[src/rtl/mod_acc_pkg.sv]
// mod_acc_pkg: FSM state type and default widths shared by mod_acc and mod_adder.
`ifndef BITWIDTH
`define BITWIDTH 16
`endif

package mod_acc_pkg;

    localparam int unsigned DEF_DW = `BITWIDTH;
    localparam int unsigned DEF_LW = 8;

    typedef enum logic [1:0] {
        IDLE = 2'd0,
        ACC  = 2'd1,
        OUT  = 2'd2
    } state_e;

endpackage

[src/rtl/mod_adder.sv]
// mod_adder: combinational (a + b) mod Q with a single conditional subtract.
// Q = 0 degenerates to a plain DW-bit sum.
module mod_adder
    import mod_acc_pkg::*;
#(
    parameter int unsigned DW = DEF_DW
) (
    input  logic [DW-1:0] iData0,
    input  logic [DW-1:0] iData1,
    input  logic [DW-1:0] iQ,
    output logic [DW-1:0] oData
);

    logic [DW:0] w_sum;
    logic [DW:0] w_diff;
    logic        w_unused_msb;

    assign w_sum  = {1'b0, iData0} + {1'b0, iData1};
    assign w_diff = w_sum - {1'b0, iQ};

    // The carry-out is never part of the result; only the low DW bits are kept.
    assign {w_unused_msb, oData} = (w_sum >= {1'b0, iQ}) ? w_diff : w_sum;

endmodule

[src/rtl/mod_acc.sv]
// mod_acc: accumulates iLen operands modulo a modulus latched at start, then offers the result.
// Define MOD_ACC_RANGE_CHK_EN to add a sticky oErr flag that skips operands >= Q.
`ifndef BITWIDTH
`define BITWIDTH 16
`endif

module mod_acc
    import mod_acc_pkg::*;
#(
    parameter int unsigned DW = `BITWIDTH,
    parameter int unsigned LW = DEF_LW
) (
    input  logic          iClk,
    input  logic          iRstN,
    input  logic          iEn,
    input  logic          iClr,
    input  logic [DW-1:0] iQ,
    input  logic [LW-1:0] iLen,
    input  logic          iValid,
    input  logic [DW-1:0] iData,
    output logic          oReady,
    output logic          oValid,
    output logic [DW-1:0] oData,
    input  logic          iReady,
    output logic          oBusy
`ifdef MOD_ACC_RANGE_CHK_EN
    ,
    output logic          oErr
`endif
);

    state_e        r_state;
    state_e        w_state_nxt;
    logic [DW-1:0] r_acc;
    logic [DW-1:0] w_acc_nxt;
    logic [LW-1:0] r_cnt;
    logic [LW-1:0] w_cnt_nxt;
    logic [DW-1:0] r_q;
    logic [DW-1:0] w_q_nxt;
    logic [LW-1:0] r_len;
    logic [LW-1:0] w_len_nxt;

    logic [DW-1:0] w_sum;
    logic [LW-1:0] w_cnt_inc;
    logic          w_accept;
    logic          w_start;
    logic          w_oor;

    mod_adder #(
        .DW(DW)
    ) u_mod_adder (
        .iData0(r_acc),
        .iData1(iData),
        .iQ    (r_q),
        .oData (w_sum)
    );

    assign oReady    = (r_state == ACC) && iEn;
    assign oValid    = (r_state == OUT);
    assign oData     = r_acc;
    assign oBusy     = (r_state != IDLE);
    assign w_accept  = iValid && oReady;
    assign w_start   = (r_state == IDLE) && iEn;
    assign w_cnt_inc = r_cnt + LW'(1);

`ifdef MOD_ACC_RANGE_CHK_EN
    assign w_oor = (r_q != '0) && (iData >= r_q);
`else
    assign w_oor = 1'b0;
`endif

    always_comb begin
        w_state_nxt = r_state;
        w_acc_nxt   = r_acc;
        w_cnt_nxt   = r_cnt;
        w_q_nxt     = r_q;
        w_len_nxt   = r_len;
        if (iClr) begin
            w_state_nxt = IDLE;
            w_acc_nxt   = '0;
            w_cnt_nxt   = '0;
        end else begin
            unique case (r_state)
                IDLE: begin
                    if (iEn) begin
                        w_q_nxt     = iQ;
                        w_len_nxt   = iLen;
                        w_acc_nxt   = '0;
                        w_cnt_nxt   = '0;
                        w_state_nxt = (iLen == '0) ? OUT : ACC;
                    end
                end
                ACC: begin
                    if (w_accept) begin
                        w_cnt_nxt = w_cnt_inc;
                        // Out-of-range operands still count toward the length.
                        if (!w_oor) begin
                            w_acc_nxt = w_sum;
                        end
                        if (w_cnt_inc == r_len) begin
                            w_state_nxt = OUT;
                        end
                    end
                end
                OUT: begin
                    if (iReady) begin
                        w_state_nxt = IDLE;
                    end
                end
                default: w_state_nxt = IDLE;
            endcase
        end
    end

    always_ff @(posedge iClk or negedge iRstN) begin
        if (!iRstN) begin
            r_state <= IDLE;
            r_acc   <= '0;
            r_cnt   <= '0;
            r_q     <= '0;
            r_len   <= '0;
        end else begin
            r_state <= w_state_nxt;
            r_acc   <= w_acc_nxt;
            r_cnt   <= w_cnt_nxt;
            r_q     <= w_q_nxt;
            r_len   <= w_len_nxt;
        end
    end

`ifdef MOD_ACC_RANGE_CHK_EN
    logic r_err;

    always_ff @(posedge iClk or negedge iRstN) begin
        if (!iRstN) begin
            r_err <= 1'b0;
        end else if (iClr || w_start) begin
            r_err <= 1'b0;
        end else if (w_accept && w_oor) begin
            r_err <= 1'b1;
        end
    end

    assign oErr = r_err;
`endif

endmodule

[config.mk]
export PLATFORM = ihp-sg13g2
export DESIGN_NAME = mod_acc
export DESIGN_NICKNAME = d
export VERILOG_FILES = /design/src/rtl/mod_acc_pkg.sv /design/src/rtl/mod_adder.sv /design/src/rtl/mod_acc.sv
export SDC_FILE = /design/constraint.sdc
export NUM_CORES = 1
export LEC_CHECK = 0
export ABC_AREA = 1
export BUFFER_PORTS_ARGS = -buffer_cell sg13g2_buf_2
export CELL_PAD_IN_SITES_DETAIL_PLACEMENT = 2
export CELL_PAD_IN_SITES_GLOBAL_PLACEMENT = 2
export CORE_MARGIN = 30
export CORE_UTILIZATION = 35
export DETAILED_ROUTE_END_ITERATION = 8
export PLACE_DENSITY = 0.91
export REMOVE_ABC_BUFFERS = 1
export SYNTH_ARGS = -nofsm -noshare
export SYNTH_HDL_FRONTEND = slang
export SYNTH_SLANG_ARGS = --single-unit
[constraint.sdc]
create_clock -name iClk -period 2.8 [get_ports iClk]
set_clock_uncertainty 0.05 [all_clocks]
set_input_delay 0.42 -clock iClk [delete_from_list [all_inputs] [get_ports iClk]]
set_output_delay 0.42 -clock iClk [all_outputs]
set_load 0.01 [all_outputs]
Word-level counts from Yosys, hierarchy flattened
Index checks and enable logic that the tools add are counted.
Word-level totals
  bits in registers: 50
  bits in latches: 0
  bits in writable memories: 0
  bits in read-only memories: 0
  input bits: 46
  output and inout bits: 19
  word-level logic and storage cells: 42
  memories kept: 0
Cells by class
  add/subtract/negate cells: 3
  multiply operators: 0
  div/mod/pow operators: 0
  order comparisons: 1
  equality and inequality tests: 7
  shift-type cells: 0
  muxes and demuxes: 16
  bitwise gates (word level): 1
  reduce and logical (&&, ||, !) cells: 9
Operators by type and width (number)
  $mux 16: 4
  $pmux 16 s2: 1
  $mux 8: 3
  $add 16x16->17: 1
  $ge 17x16->1: 1
  $pmux 8 s2: 1
  $sub 16x16->16: 1
  $mux 2: 6
  $add 8x1->8 const B: 1
  $eq 8x8->1: 1
  $logic_not 8->1: 1
  $ne 3x2->1 const B: 2
  $ne 3x3->1 const B: 2
  $pmux 2 s3: 1
  $reduce_and 3->1: 2
  $reduce_and 4->1: 1
  $reduce_bool 3->1: 1
  $eq 2x1->1 const B: 1
  $eq 2x2->1 const B: 1
  $logic_and 1x1->1: 2
  $logic_not 2->1: 1
  $reduce_bool 2->1: 1
  $not 1->1: 1

Logic depth before layout (Yosys ltp)
Gate-level depths: netlist of the first run.
  depth after elaboration: 6
  depth in mapped cells: 31
  depth with buffers taken out: 30

Cells and area by module
A second synthesis of the first run with hierarchy kept.
Second synthesis, totals
  cells, all modules: 522
  area, all modules: 6597.1 sq um
By module, submodules not included
  mod_acc: instances 1, cells an instance 243, area each 4164.0 sq um, sequential area each 2449.4 sq um
  mod_adder: instances 1, cells an instance 279, area each 2433.0 sq um, sequential area each 0.0 sq um

Least setup slack after synthesis of the first run
Ideal clock, no wire load.
  path kind: input-to-reg
  start: in iData[0]
  end: reg r_acc[2], in the netlist oData[2]
  setup time: 122 ps
  arrival time: 2418 ps
  data required time: 2628 ps
  setup slack: 210 ps
  cell stages on the path: 27
  buffers on the path: 2
  cell sequence: nand2_2 -> o21ai_1 -> nand2_2 -> nand2_2 -> nand2_2 -> nand2_2 -> nand3_1 -> nand2_2 -> nand2_2 -> nand2_2 -> nand2_2 -> nand2_2 -> xnor2_1 -> xor2_1 -> nand3_1 -> nand2_2 -> nand3_1 -> nand2_2 -> nand3_1 -> nand2_2 -> nand3_1 -> nand2_2 -> buf_8 -> buf_16 -> a21oi_2 -> o21ai_1 -> nand2_2
Between the ends
  word-level cells in the longest chain between the ends: 6
  elaborated cells on any way between the ends: 7
  classes of those cells: add/sub: 2; order compare: 1; mux: 4
RTL lines
  start: declaration: RTL line mod_acc.sv:20  | input logic [DW-1:0] iData,
  $add 16x16->17 (*): RTL line mod_adder.sv:18  | assign w_sum = {1'b0, iData0} + {1'b0, iData1};
  $sub 16x16->16 / $ge 17x16->1 (equally long branches): RTL line mod_adder.sv:19, mod_adder.sv:22
  $mux 16 (*): RTL line mod_adder.sv:22  | assign {w_unused_msb, oData} = (w_sum >= {1'b0, iQ}) ? w_diff : w_sum;
  $mux 16 (*): RTL line mod_acc.sv:94  | if (w_accept) begin
  $pmux 16 s2 (*): RTL line mod_acc.sv:83  | unique case (r_state)
  $mux 16 (*): RTL line mod_acc.sv:78  | if (iClr) begin
  end signal: assignment: RTL line mod_acc.sv:124  | r_acc <= w_acc_nxt;
  end: declaration: RTL line mod_acc.sv:34  | logic [DW-1:0] r_acc;
Every way passes the cells marked *; elsewhere a longest branch is shown, timed or not. The select of a mux whose other input is x is not followed.
A chain may end at the register's enable or synchronous reset.

Final worst setup path of the first run
  start: in iData[0]
  end: reg r_acc[14], in the netlist oData[14]
Same word-level chain as after synthesis.

==> results of run 1 <==
## sequential cells by signal, indices dropped and copies added (netlist names)
signal / cells
r_cnt: 8
r_q: 16
oData: 16
r_state: 2
r_len: 8
## worst paths after layout
kind | to | cells after the start
max | oData[14] | 28
min | r_len[3] | 2
max reg2reg | oData[14] | 27
min reg2reg | r_len[3] | 2
max in group asynchronous | r_cnt[3] | 4
min in group asynchronous | oData[0] | 1
## worst register-to-register path, delay by kind of cell, from the launching register on
| kind | cells | stage delay, ns |
|---|---|---|
| AND/OR/NAND/NOR | 21 | 1.71 |
| AO/OA/AOI/OAI | 2 | 0.28 |
| XOR/XNOR | 1 | 0.24 |
| buffers and inverters | 3 | 0.34 |
| flip-flops | 1 | 0.22 |
## repair_timing
action / 4_1_cts / 5_1_grt
resized for setup: 1 / 34
setup buffers: 2 / 34
pin swaps: 1 / 16
endpoints found under the setup margin: 13 / 16
## layout make-up
class                      count  area, sq um  share of cell area (%)
multi-input combinational    390         3660                    45.8
inverter                      65          359                    4.50
clock buffer                   9          131                    1.64
clock inverter                 6         32.7                   0.409
sequential                    50         2450                    30.8
timing repair buffer         151         1340                    16.8
## cell usage in the layout (no fill, tap or decap)
cell      Yosys  routed
o21ai_1      37      37
nor2b_1       4       4
xnor2_1      20      20
nor4_1        3       3
nand2b_1     17      17
a21oi_2       3       4
buf_2         0      64
a21oi_1      23      22
buf_4         2       9
and3_1        1       1
xor2_1       19      19
a22oi_1       1       1
nand3b_1      2       2
buf_1         8      79
mux2_1       10      10
inv_1        64      70
inv_4         0       1
nand3_1      38      38
dfrbpq_2      0       3
or2_1         4       4
nor2_1       40      37
buf_8         1       8
nand2_1     142     127
and2_1        2       2
nor2_2        1       4
nand2_2      19      34
nand4_1       2       2
dfrbpq_1     50      47
nor3_1        2       2
## power groups by stage
stage	Sequential, mW	Clock (mW)	Combinational [mW]
after global placement	1.46	0	1.67
after floorplan	1.43	0	1.14
after detailed placement	1.47	0	1.79
after CTS	1.46	0.308	1.83
after global routing	1.49	0.342	2.52
final	1.46	0.309	2.31
## per-stage QoR
stage / utilization (%) / setup WS (ns)
6_report: 43.0 / -0.184
5_1_grt: 43.0 / -0.421
4_1_cts: 40.8 / 0.0202
3_5_place_dp: 39.8 / -0.265
3_3_place_gp: 39.8 / -0.0515
2_1_floorplan: - / 0.122
## cells in the mapped netlist (3+ instances only)
cell type / n
nor2_1: 40
nor2b_1: 4
dfrbpq_1: 50
a21oi_2: 3
nand2_2: 19
mux2_1: 10
o21ai_1: 37
a21oi_1: 23
inv_1: 64
or2_1: 4
buf_1: 8
nand3_1: 38
xor2_1: 19
nand2b_1: 17
nor4_1: 3
xnor2_1: 20
nand2_1: 142
## layer usage
metal   track usage [%]  routed length [microns]
Metal4           0.0114                      641
Metal2             17.2                    12500
Metal3             8.10                     7330
Metal5                0                        4
## kinds of logic after synthesis
logic type / Yosys count / synth area share (%)
mux: 10 / 2.77
buf+inv: 77 / 7.82
simple gates: 277 / 34.2
xor+xnor: 39 / 8.65
compound gates: 64 / 9.15
flops: 50 / 37.4
==> run_results.csv, run 1 <==
group,metric,value,unit
global_routing,antenna_found_initial,0,
die,fp.dieH,197,microns
worst_setup_path,cp_max_fo,6,
clocking,htreeDepth,3,
synth,synth_top_cell_by_area,"dfrbpq_1",
synth,netlist_instances,517,
worst_setup_path,cpMostUsedCell,"nand2_2",
pwr,p_int,2.42,mW
worst_setup_path,cp.arrival,3.06,ns
route,remaining_drc_errors,0,
synth,synth.distinct_cells,28,
min_path,hp-start,"r_len[3]",
timing,period_needed,2.98,ns
final_layout,nets,713,
pwr,power.switching,1.65,mW
synth,ys_seq_area_share,37.4,%
final_layout,drive_gt1_share,18.9,%
pwr,seqPwrFrac,35.9,%
pwr,clkPwrFrac,7.6,%
place,dp_hpwl,14.3,mm
worst_setup_path,worst-path-buf-inv,4,
clocking,clkTransAtPathRegs,0.05,ns
pwr,p_per_area,511,nW/um^2
final_layout,diodes,0,
die,initial_core_util,35.3,%
timing,max_slew_margin,81.8,%
global_routing,grt-ovfl-total,0,
global_routing,grt_pass1_vias,3970,
clocking,clockBufferDepth,2,
timing,fmax,335,MHz
worst_setup_path,path_delay_family,"simple AND/OR/NAND/NOR gates",
die,dieArea,38700,sq um
place,place_area,7380,sq um
worst_setup_path,rrSetupSlack,-0.18,ns
pwr,pwr-share-comb,56.5,%
die,core,18600,sq um
final_layout,fill_cells,1336,
place,gp_congestion,0.497,
timing,rsz0062_at_grt,"yes",
worst_setup_path,cp.required,2.88,ns
route,drt_iter0_drc,220,
timing,fin_setup_tns,-1.83,ns
clocking,cts-root-buf,"buf_4",
worst_setup_path,slowest_stage,"xor2_1",
worst_setup_path,critical_path_class,"in2reg",
worst_setup_path,max_stage_delay,0.24,ns
synth,synth_seq_cells,50,
clocking,cts_sinks,50,
final_layout,final_cell_area,7980,sq um
pwr,p_total,4.08,mW
route,postRouteAntennaNets,0,
synth,syn_avg_cell_area,12.7,sq um
clocking,cts_made_buffers,9,
status,violations,"setup timing",
route,dr.pass1.iters,4,
clocking,clock_latency,0.25,ns
pwr,vdd_drop_max,18.7,mV
worst_setup_path,endpoint_kind,"flip-flop",
synth,synthTopCellsByArea,"dfrbpq_1 37%, nand2_1 16%, inv_1 5.3%, nand3_1 5.3%, o21ai_1 5.1%",
timing,tightest_slew,0.457,ns
worst_setup_path,crit_start,"iData[0]",
worst_setup_path,cp-start-kind,"primary input",
die,rows,36,
die,die_x,197,microns
route,routed_via_density,5.86,
job,maxCapViolations,0,
timing,slew_viol_final,0,
final_layout,layoutNonFillerInstCount,671,
pwr,p_leak,680,nW
timing,fin_crit_sh,107,%
status,status,"finished with violations",
route,avgRoutedWirePerCell,30.5,microns
route,drt_wl_total,20.5,mm
global_routing,grt_pass1_wl,27.1,mm
global_routing,grt_max_degree,9,
place,dp.cells,622,
clocking,cts_tree,"done",
die,pin_count,65,
worst_setup_path,r2r-start,"oData[0]",
pwr,switching_share,40.5,%
timing,hold_viol,0,
global_routing,track_usage,6.06,%
die,n_tap_cell,0,
place,numPortBuffers,64,
timing,drv_fanout,0,
timing,whs,0.260,ns
route,dr_total_vias,3934,
clocking,ctsHoldBuffers,0,
synth,syn_area,6550,sq um
synth,synth_top_area_share,37.4,%
final_layout,area_growth,21.8,%
synth,yosys_warnings,1,
synth,synth_flop_cell,"dfrbpq_1",
timing,finalSetupViolations,16,
min_path,min_path_type,"reg2reg",
timing,setup_ws,-0.184,ns
Note: power is estimated with default switching activity, not from simulation.
==> inputs of run 2 (changes only) <==
--- a/config.mk
+++ b/config.mk
@@ -14,6 +14,7 @@
 export DETAILED_ROUTE_END_ITERATION = 8
 export PLACE_DENSITY = 0.91
 export REMOVE_ABC_BUFFERS = 1
+export SKIP_LAST_GASP = 1
 export SYNTH_ARGS = -nofsm -noshare
 export SYNTH_HDL_FRONTEND = slang
 export SYNTH_SLANG_ARGS = --single-unit
==> run_results.csv, run 2 (synthesized netlist as in run 1, its figures left out) <==
group,metric,value,unit
timing,tightest_slew,0.457,ns
die,dieArea,38700,sq um
clocking,cts_tree,"done",
pwr,vdd_drop_max,18.7,mV
die,initial_core_util,35.3,%
min_path,min_path_type,"reg2reg",
worst_setup_path,rr_endpoint,"oData[14]",
place,dp.cells,622,
timing,slew_viol_final,0,
pwr,p_leak,680,nW
route,dr_total_vias,3934,
job,maxCapViolations,0,
worst_setup_path,cp-start-kind,"primary input",
timing,max_slew_margin,81.8,%
final_layout,final_cell_area,7980,sq um
worst_setup_path,cp.arrival,3.06,ns
die,rows,36,
global_routing,metal2_usage,17.2,%
worst_setup_path,cp_max_fo,6,
final_layout,final_common_cell,"nand2_1",
status,status,"finished with violations",
die,n_tap_cell,0,
route,postRouteAntennaNets,0,
die,die_x,197,microns
clocking,cts_sinks,50,
timing,whs,0.260,ns
clocking,clock_latency,0.25,ns
global_routing,grt_max_degree,9,
route,dr.pass1.iters,4,
place,numPortBuffers,64,
final_layout,drive_gt1_share,18.9,%
clocking,htreeDepth,3,
worst_setup_path,reg2regPathDepth,27,
die,fp.dieH,197,microns
clocking,clockBufferDepth,2,
timing,finalSetupViolations,16,
worst_setup_path,critical_path_class,"in2reg",
worst_setup_path,endpoint_kind,"flip-flop",
worst_setup_path,r2r-start,"oData[0]",
timing,rsz0062_at_grt,"yes",
final_layout,multi_input_area,3660,sq um
pwr,p_per_area,511,nW/um^2
final_layout,layoutNonFillerInstCount,671,
place,dp_hpwl,14.3,mm
min_path,holdPathEnd,"r_len[3]",
clocking,clkTransAtPathRegs,0.05,ns
place,dpl_worst_slack,-0.265,ns
global_routing,track_usage,6.06,%
global_routing,grt_util_metal4,0.0114,%
timing,setup_ws,-0.184,ns
final_layout,diodes,0,
worst_setup_path,rrSetupSlack,-0.18,ns
timing,drv_fanout,0,
final_layout,final_cell_mix,"127 x nand2_1, 79 x buf_1, 70 x inv_1",
final_layout,area.sequential,2450,sq um
route,avgRoutedWirePerCell,30.5,microns
status,violations,"setup timing",
timing,fin_crit_sh,107,%
final_layout,postLayoutCoreUtil,43.0,%
min_path,hp-start,"r_len[3]",
final_layout,fill_cells,1336,
timing,fin_setup_tns,-1.83,ns
route,routed_via_density,5.86,
worst_setup_path,cp.required,2.88,ns
global_routing,antenna_found_initial,0,
place,gp_congestion,0.497,
route,remaining_drc_errors,0,
die,core,18600,sq um
global_routing,grt_pass1_wl,27.1,mm
final_layout,area_growth,21.8,%
die,pin_count,65,
timing,hold_viol,0,
min_path,min_path_cells,2,
route,drt_iter0_drc,220,
global_routing,grt-ovfl-total,0,
timing,period_needed,2.98,ns
timing,fmax,335,MHz
route,drt_wl_total,20.5,mm
pwr,p_total,4.08,mW
global_routing,use_metal3,8.10,%
final_layout,nets,713,
global_routing,grt-busiest-layer,"Metal2",
global_routing,grt_pass1_vias,3970,
clocking,cts_made_buffers,9,
clocking,cts-root-buf,"buf_4",
place,place_area,7380,sq um
-- run 2: cell counts in the layout (fill, tap and decap cells not counted) --
Identical to the previous run, type by type.
-- run 2: report_power, final --
part           switching (mW)  internal (mW)  total (mW)
sequential              0.150           1.31        1.46
combinational            1.32          0.985        2.31
clock                   0.183          0.125       0.309
total                    1.65           2.42        4.08
-- run 2: worst max path at each step --
stage	startpoint	to	slack (ns)	cells after the start
after CTS	oData[0]	oData[14]	0.02	29
after floorplan	iData[0]	oData[7]	0.12	26
final	iData[0]	oData[14]	-0.18	28
after global placement	iData[0]	oData[14]	-0.05	30
after detailed placement	iData[0]	oData[14]	-0.27	30
after global routing	oData[0]	oData[14]	-0.42	27
-- run 2: repair_timing --
| action | CTS | global route |
|---|---|---|
| cloned | 0 | 0 |
| setup buffers | 2 | 34 |
| pin swaps | 1 | 16 |
| resized for setup | 1 | 34 |
| hold buffers | 0 | 0 |
| setup endpoints to repair | 13 | 16 |
-- run 2: area by class of cell --
| type | instances | share of cell area [%] |
|---|---|---|
| clock buffer | 9 | 1.64 |
| clock inverter | 6 | 0.409 |
| inverter | 65 | 4.50 |
| multi-input combinational | 390 | 45.8 |
| sequential | 50 | 30.8 |
| timing repair buffer | 151 | 16.8 |
-- run 2: critical path, cell delays in order --
cell     delay (ns)
buf_8          0.05
nand2_2        0.05
o21ai_1        0.13
buf_1          0.12
xor2_1         0.24
nor2_2         0.10
o21ai_1        0.15
nand2_1        0.13
nand2_2        0.06
nand2_2        0.06
nand2_2        0.04
nand2_2        0.05
nand3_1        0.06
nand3_1        0.12
nand2_1        0.07
nand3_1        0.11
nand2_2        0.07
nand3_1        0.11
nand2_2        0.06
nand3_1        0.11
nand2_2        0.06
nand3_1        0.11
nand2_2        0.14
buf_1          0.13
buf_8          0.09
nand2_1        0.06
nand2_1        0.07
nand2_1        0.06
-- run 2: layer usage --
layer	share of wire [%]	wire length, microns
Metal4	3.1	641
Metal5	0.020	4
Metal3	36	7330
Metal2	61	12500
==> inputs of run 3 (changes only) <==
--- a/config.mk
+++ b/config.mk
@@ -18,3 +18,4 @@
 export SYNTH_ARGS = -nofsm -noshare
 export SYNTH_HDL_FRONTEND = slang
 export SYNTH_SLANG_ARGS = --single-unit
+export TNS_END_PERCENT = 50
==> run_results.csv, run 3 (synthesized netlist as in run 1, its figures left out) <==
group,metric,value,unit
pwr,pwr-share-comb,56.1,%
route,metal4_length,612,microns
worst_setup_path,reg2regPathDepth,30,
clocking,htreeDepth,3,
route,routed_via_density,5.92,
worst_setup_path,max_stage_delay,0.22,ns
worst_setup_path,rrSetupSlack,-0.20,ns
timing,tightest_slew,0.482,ns
worst_setup_path,cpMostUsedCell,"buf_1",
pwr,power.switching,1.65,mW
pwr,vdd_drop_max,14.2,mV
route,drt_wl_total,20.4,mm
route,metal2_length,12.5,mm
pwr,clkPwrFrac,7.7,%
die,fp.dieH,197,microns
final_layout,final_cell_mix,"128 x nand2_1, 82 x buf_1, 70 x inv_1",
clocking,cts-root-buf,"buf_4",
place,dpl_worst_slack,-0.265,ns
global_routing,grt_pass1_wl,27.1,mm
timing,fin_crit_sh,107,%
final_layout,final_cell_area,7960,sq um
worst_setup_path,slowest_stage,"dfrbpq_2",
die,die_x,197,microns
pwr,p_int,2.40,mW
timing,period_needed,3.00,ns
worst_setup_path,cp-start-kind,"flip-flop",
route,dr_total_vias,3975,
worst_setup_path,rr_endpoint,"oData[13]",
timing,max_slew_margin,80.8,%
timing,drv_fanout,0,
route,drt_iter0_drc,225,
place,dp_hpwl,14.3,mm
die,n_tap_cell,0,
place,gp_congestion,0.497,
route,remaining_drc_errors,0,
worst_setup_path,cp_max_fo,3,
clocking,clockBufferDepth,2,
status,status,"finished with violations",
timing,hold_viol,0,
final_layout,multi_input_area,3650,sq um
final_layout,final_common_cell,"nand2_1",
worst_setup_path,cp.arrival,3.08,ns
timing,finalSetupViolations,16,
place,place_area,7380,sq um
pwr,switching_share,40.8,%
final_layout,diodes,0,
final_layout,layoutNonFillerInstCount,672,
final_layout,fill_cells,1357,
global_routing,grt-ovfl-total,0,
pwr,seqPwrFrac,36.2,%
min_path,min_path_type,"reg2reg",
clocking,cts_made_buffers,9,
timing,slew_viol_final,0,
global_routing,grt_max_degree,9,
clocking,cts_sinks,50,
timing,setup_ws,-0.199,ns
worst_setup_path,endpoint_kind,"flip-flop",
die,dieArea,38700,sq um
status,violations,"setup timing",
worst_setup_path,critical_path_class,"reg2reg",
pwr,p_total,4.04,mW
global_routing,track_usage,6.06,%
global_routing,antenna_found_initial,0,
job,maxCapViolations,0,
clocking,clkTransAtPathRegs,0.06,ns
route,avgRoutedWirePerCell,30.3,microns
pwr,p_per_area,508,nW/um^2
place,numPortBuffers,64,
worst_setup_path,cp.required,2.88,ns
final_layout,area.sequential,2450,sq um
route,dr.pass1.iters,4,
route,dr_wl_metal3,7.24,mm
place,dp.cells,622,
min_path,min_path_cells,2,
final_layout,nets,714,
clocking,clock_latency,0.25,ns
timing,fmax,333,MHz
min_path,hp-start,"r_len[3]",
die,core,18600,sq um
timing,rsz0062_at_grt,"yes",
final_layout,area_growth,21.5,%
worst_setup_path,r2r-start,"oData[0]",
die,pin_count,65,
final_layout,drive_gt1_share,18.3,%
clocking,cts_tree,"done",
route,postRouteAntennaNets,0,
pwr,p_leak,676,nW
final_layout,postLayoutCoreUtil,42.9,%
global_routing,grt_pass1_vias,3970,
die,initial_core_util,35.3,%
die,rows,36,
min_path,holdPathEnd,"r_len[3]",
run 3: cell count changes in the layout (fill, tap and decap cells not counted):
cell	previous run	this run
nand2_2	34	33
nand2_1	127	128
a21oi_2	4	3
a21oi_1	22	23
buf_8	8	7
buf_2	64	63
buf_1	79	82
run 3: per-stage QoR:
stage,setup TNS [ns],hold slack [ns]
after floorplan,0,0.228
after global placement,-0.331,0.241
after detailed placement,-3.48,0.251
after CTS,0,0.266
after global routing,-4.49,0.272
final,-1.23,0.259
run 3: layout make-up:
type / count / area share (%)
flip-flops and latches: 50 / 30.9
clock inverters: 6 / 0.410
clock buffers: 9 / 1.64
inverters: 65 / 4.52
multi-input cells: 390 / 45.8
repair buffers: 152 / 16.7
run 3: critical path, delay by kind of cell (launching register included):
| family | cells | cell delay, ns |
|---|---|---|
| xor+xnor | 1 | 0.22 |
| buf+inv | 8 | 0.62 |
| simple gates | 16 | 1.23 |
| compound gates | 5 | 0.53 |
| flops | 1 | 0.22 |
run 3: worst max path at each step:
stage                     cells past startpoint  startpoint         to
after global placement                       30    iData[0]  oData[14]
after floorplan                              26    iData[0]   oData[7]
after detailed placement                     30    iData[0]  oData[14]
after global routing                         30    oData[0]  oData[13]
final                                        30    oData[0]  oData[13]
after CTS                                    29    oData[0]  oData[14]
run 3: power by group through the flow:
| stage | combinational [mW] | clock (mW) | sequential (mW) |
|---|---|---|---|
| final | 2.27 | 0.313 | 1.46 |
| after CTS | 1.83 | 0.308 | 1.46 |
| after global placement | 1.67 | 0 | 1.46 |
| after global routing | 2.47 | 0.344 | 1.49 |
| after floorplan | 1.14 | 0 | 1.43 |
| after detailed placement | 1.79 | 0 | 1.47 |
run 3: repair_timing:
action | 4_1_cts | 5_1_grt
hold buffers | 0 | 0
setup buffers | 2 | 33
setup endpoints to repair | 13 | 16
pin swaps | 1 | 14
gates resized for setup | 1 | 30
run 3: per-layer routing:
layer | vias to the layer above | share of wire [%] | GRT usage [%]
Metal1 | 1977 | - | -
Metal3 | 89 | 36 | 8.10
Metal2 | 1909 | 61 | 17.2
Metal4 | 0 | 3.0 | 0.0114
Metal5 | - | 0 | 0
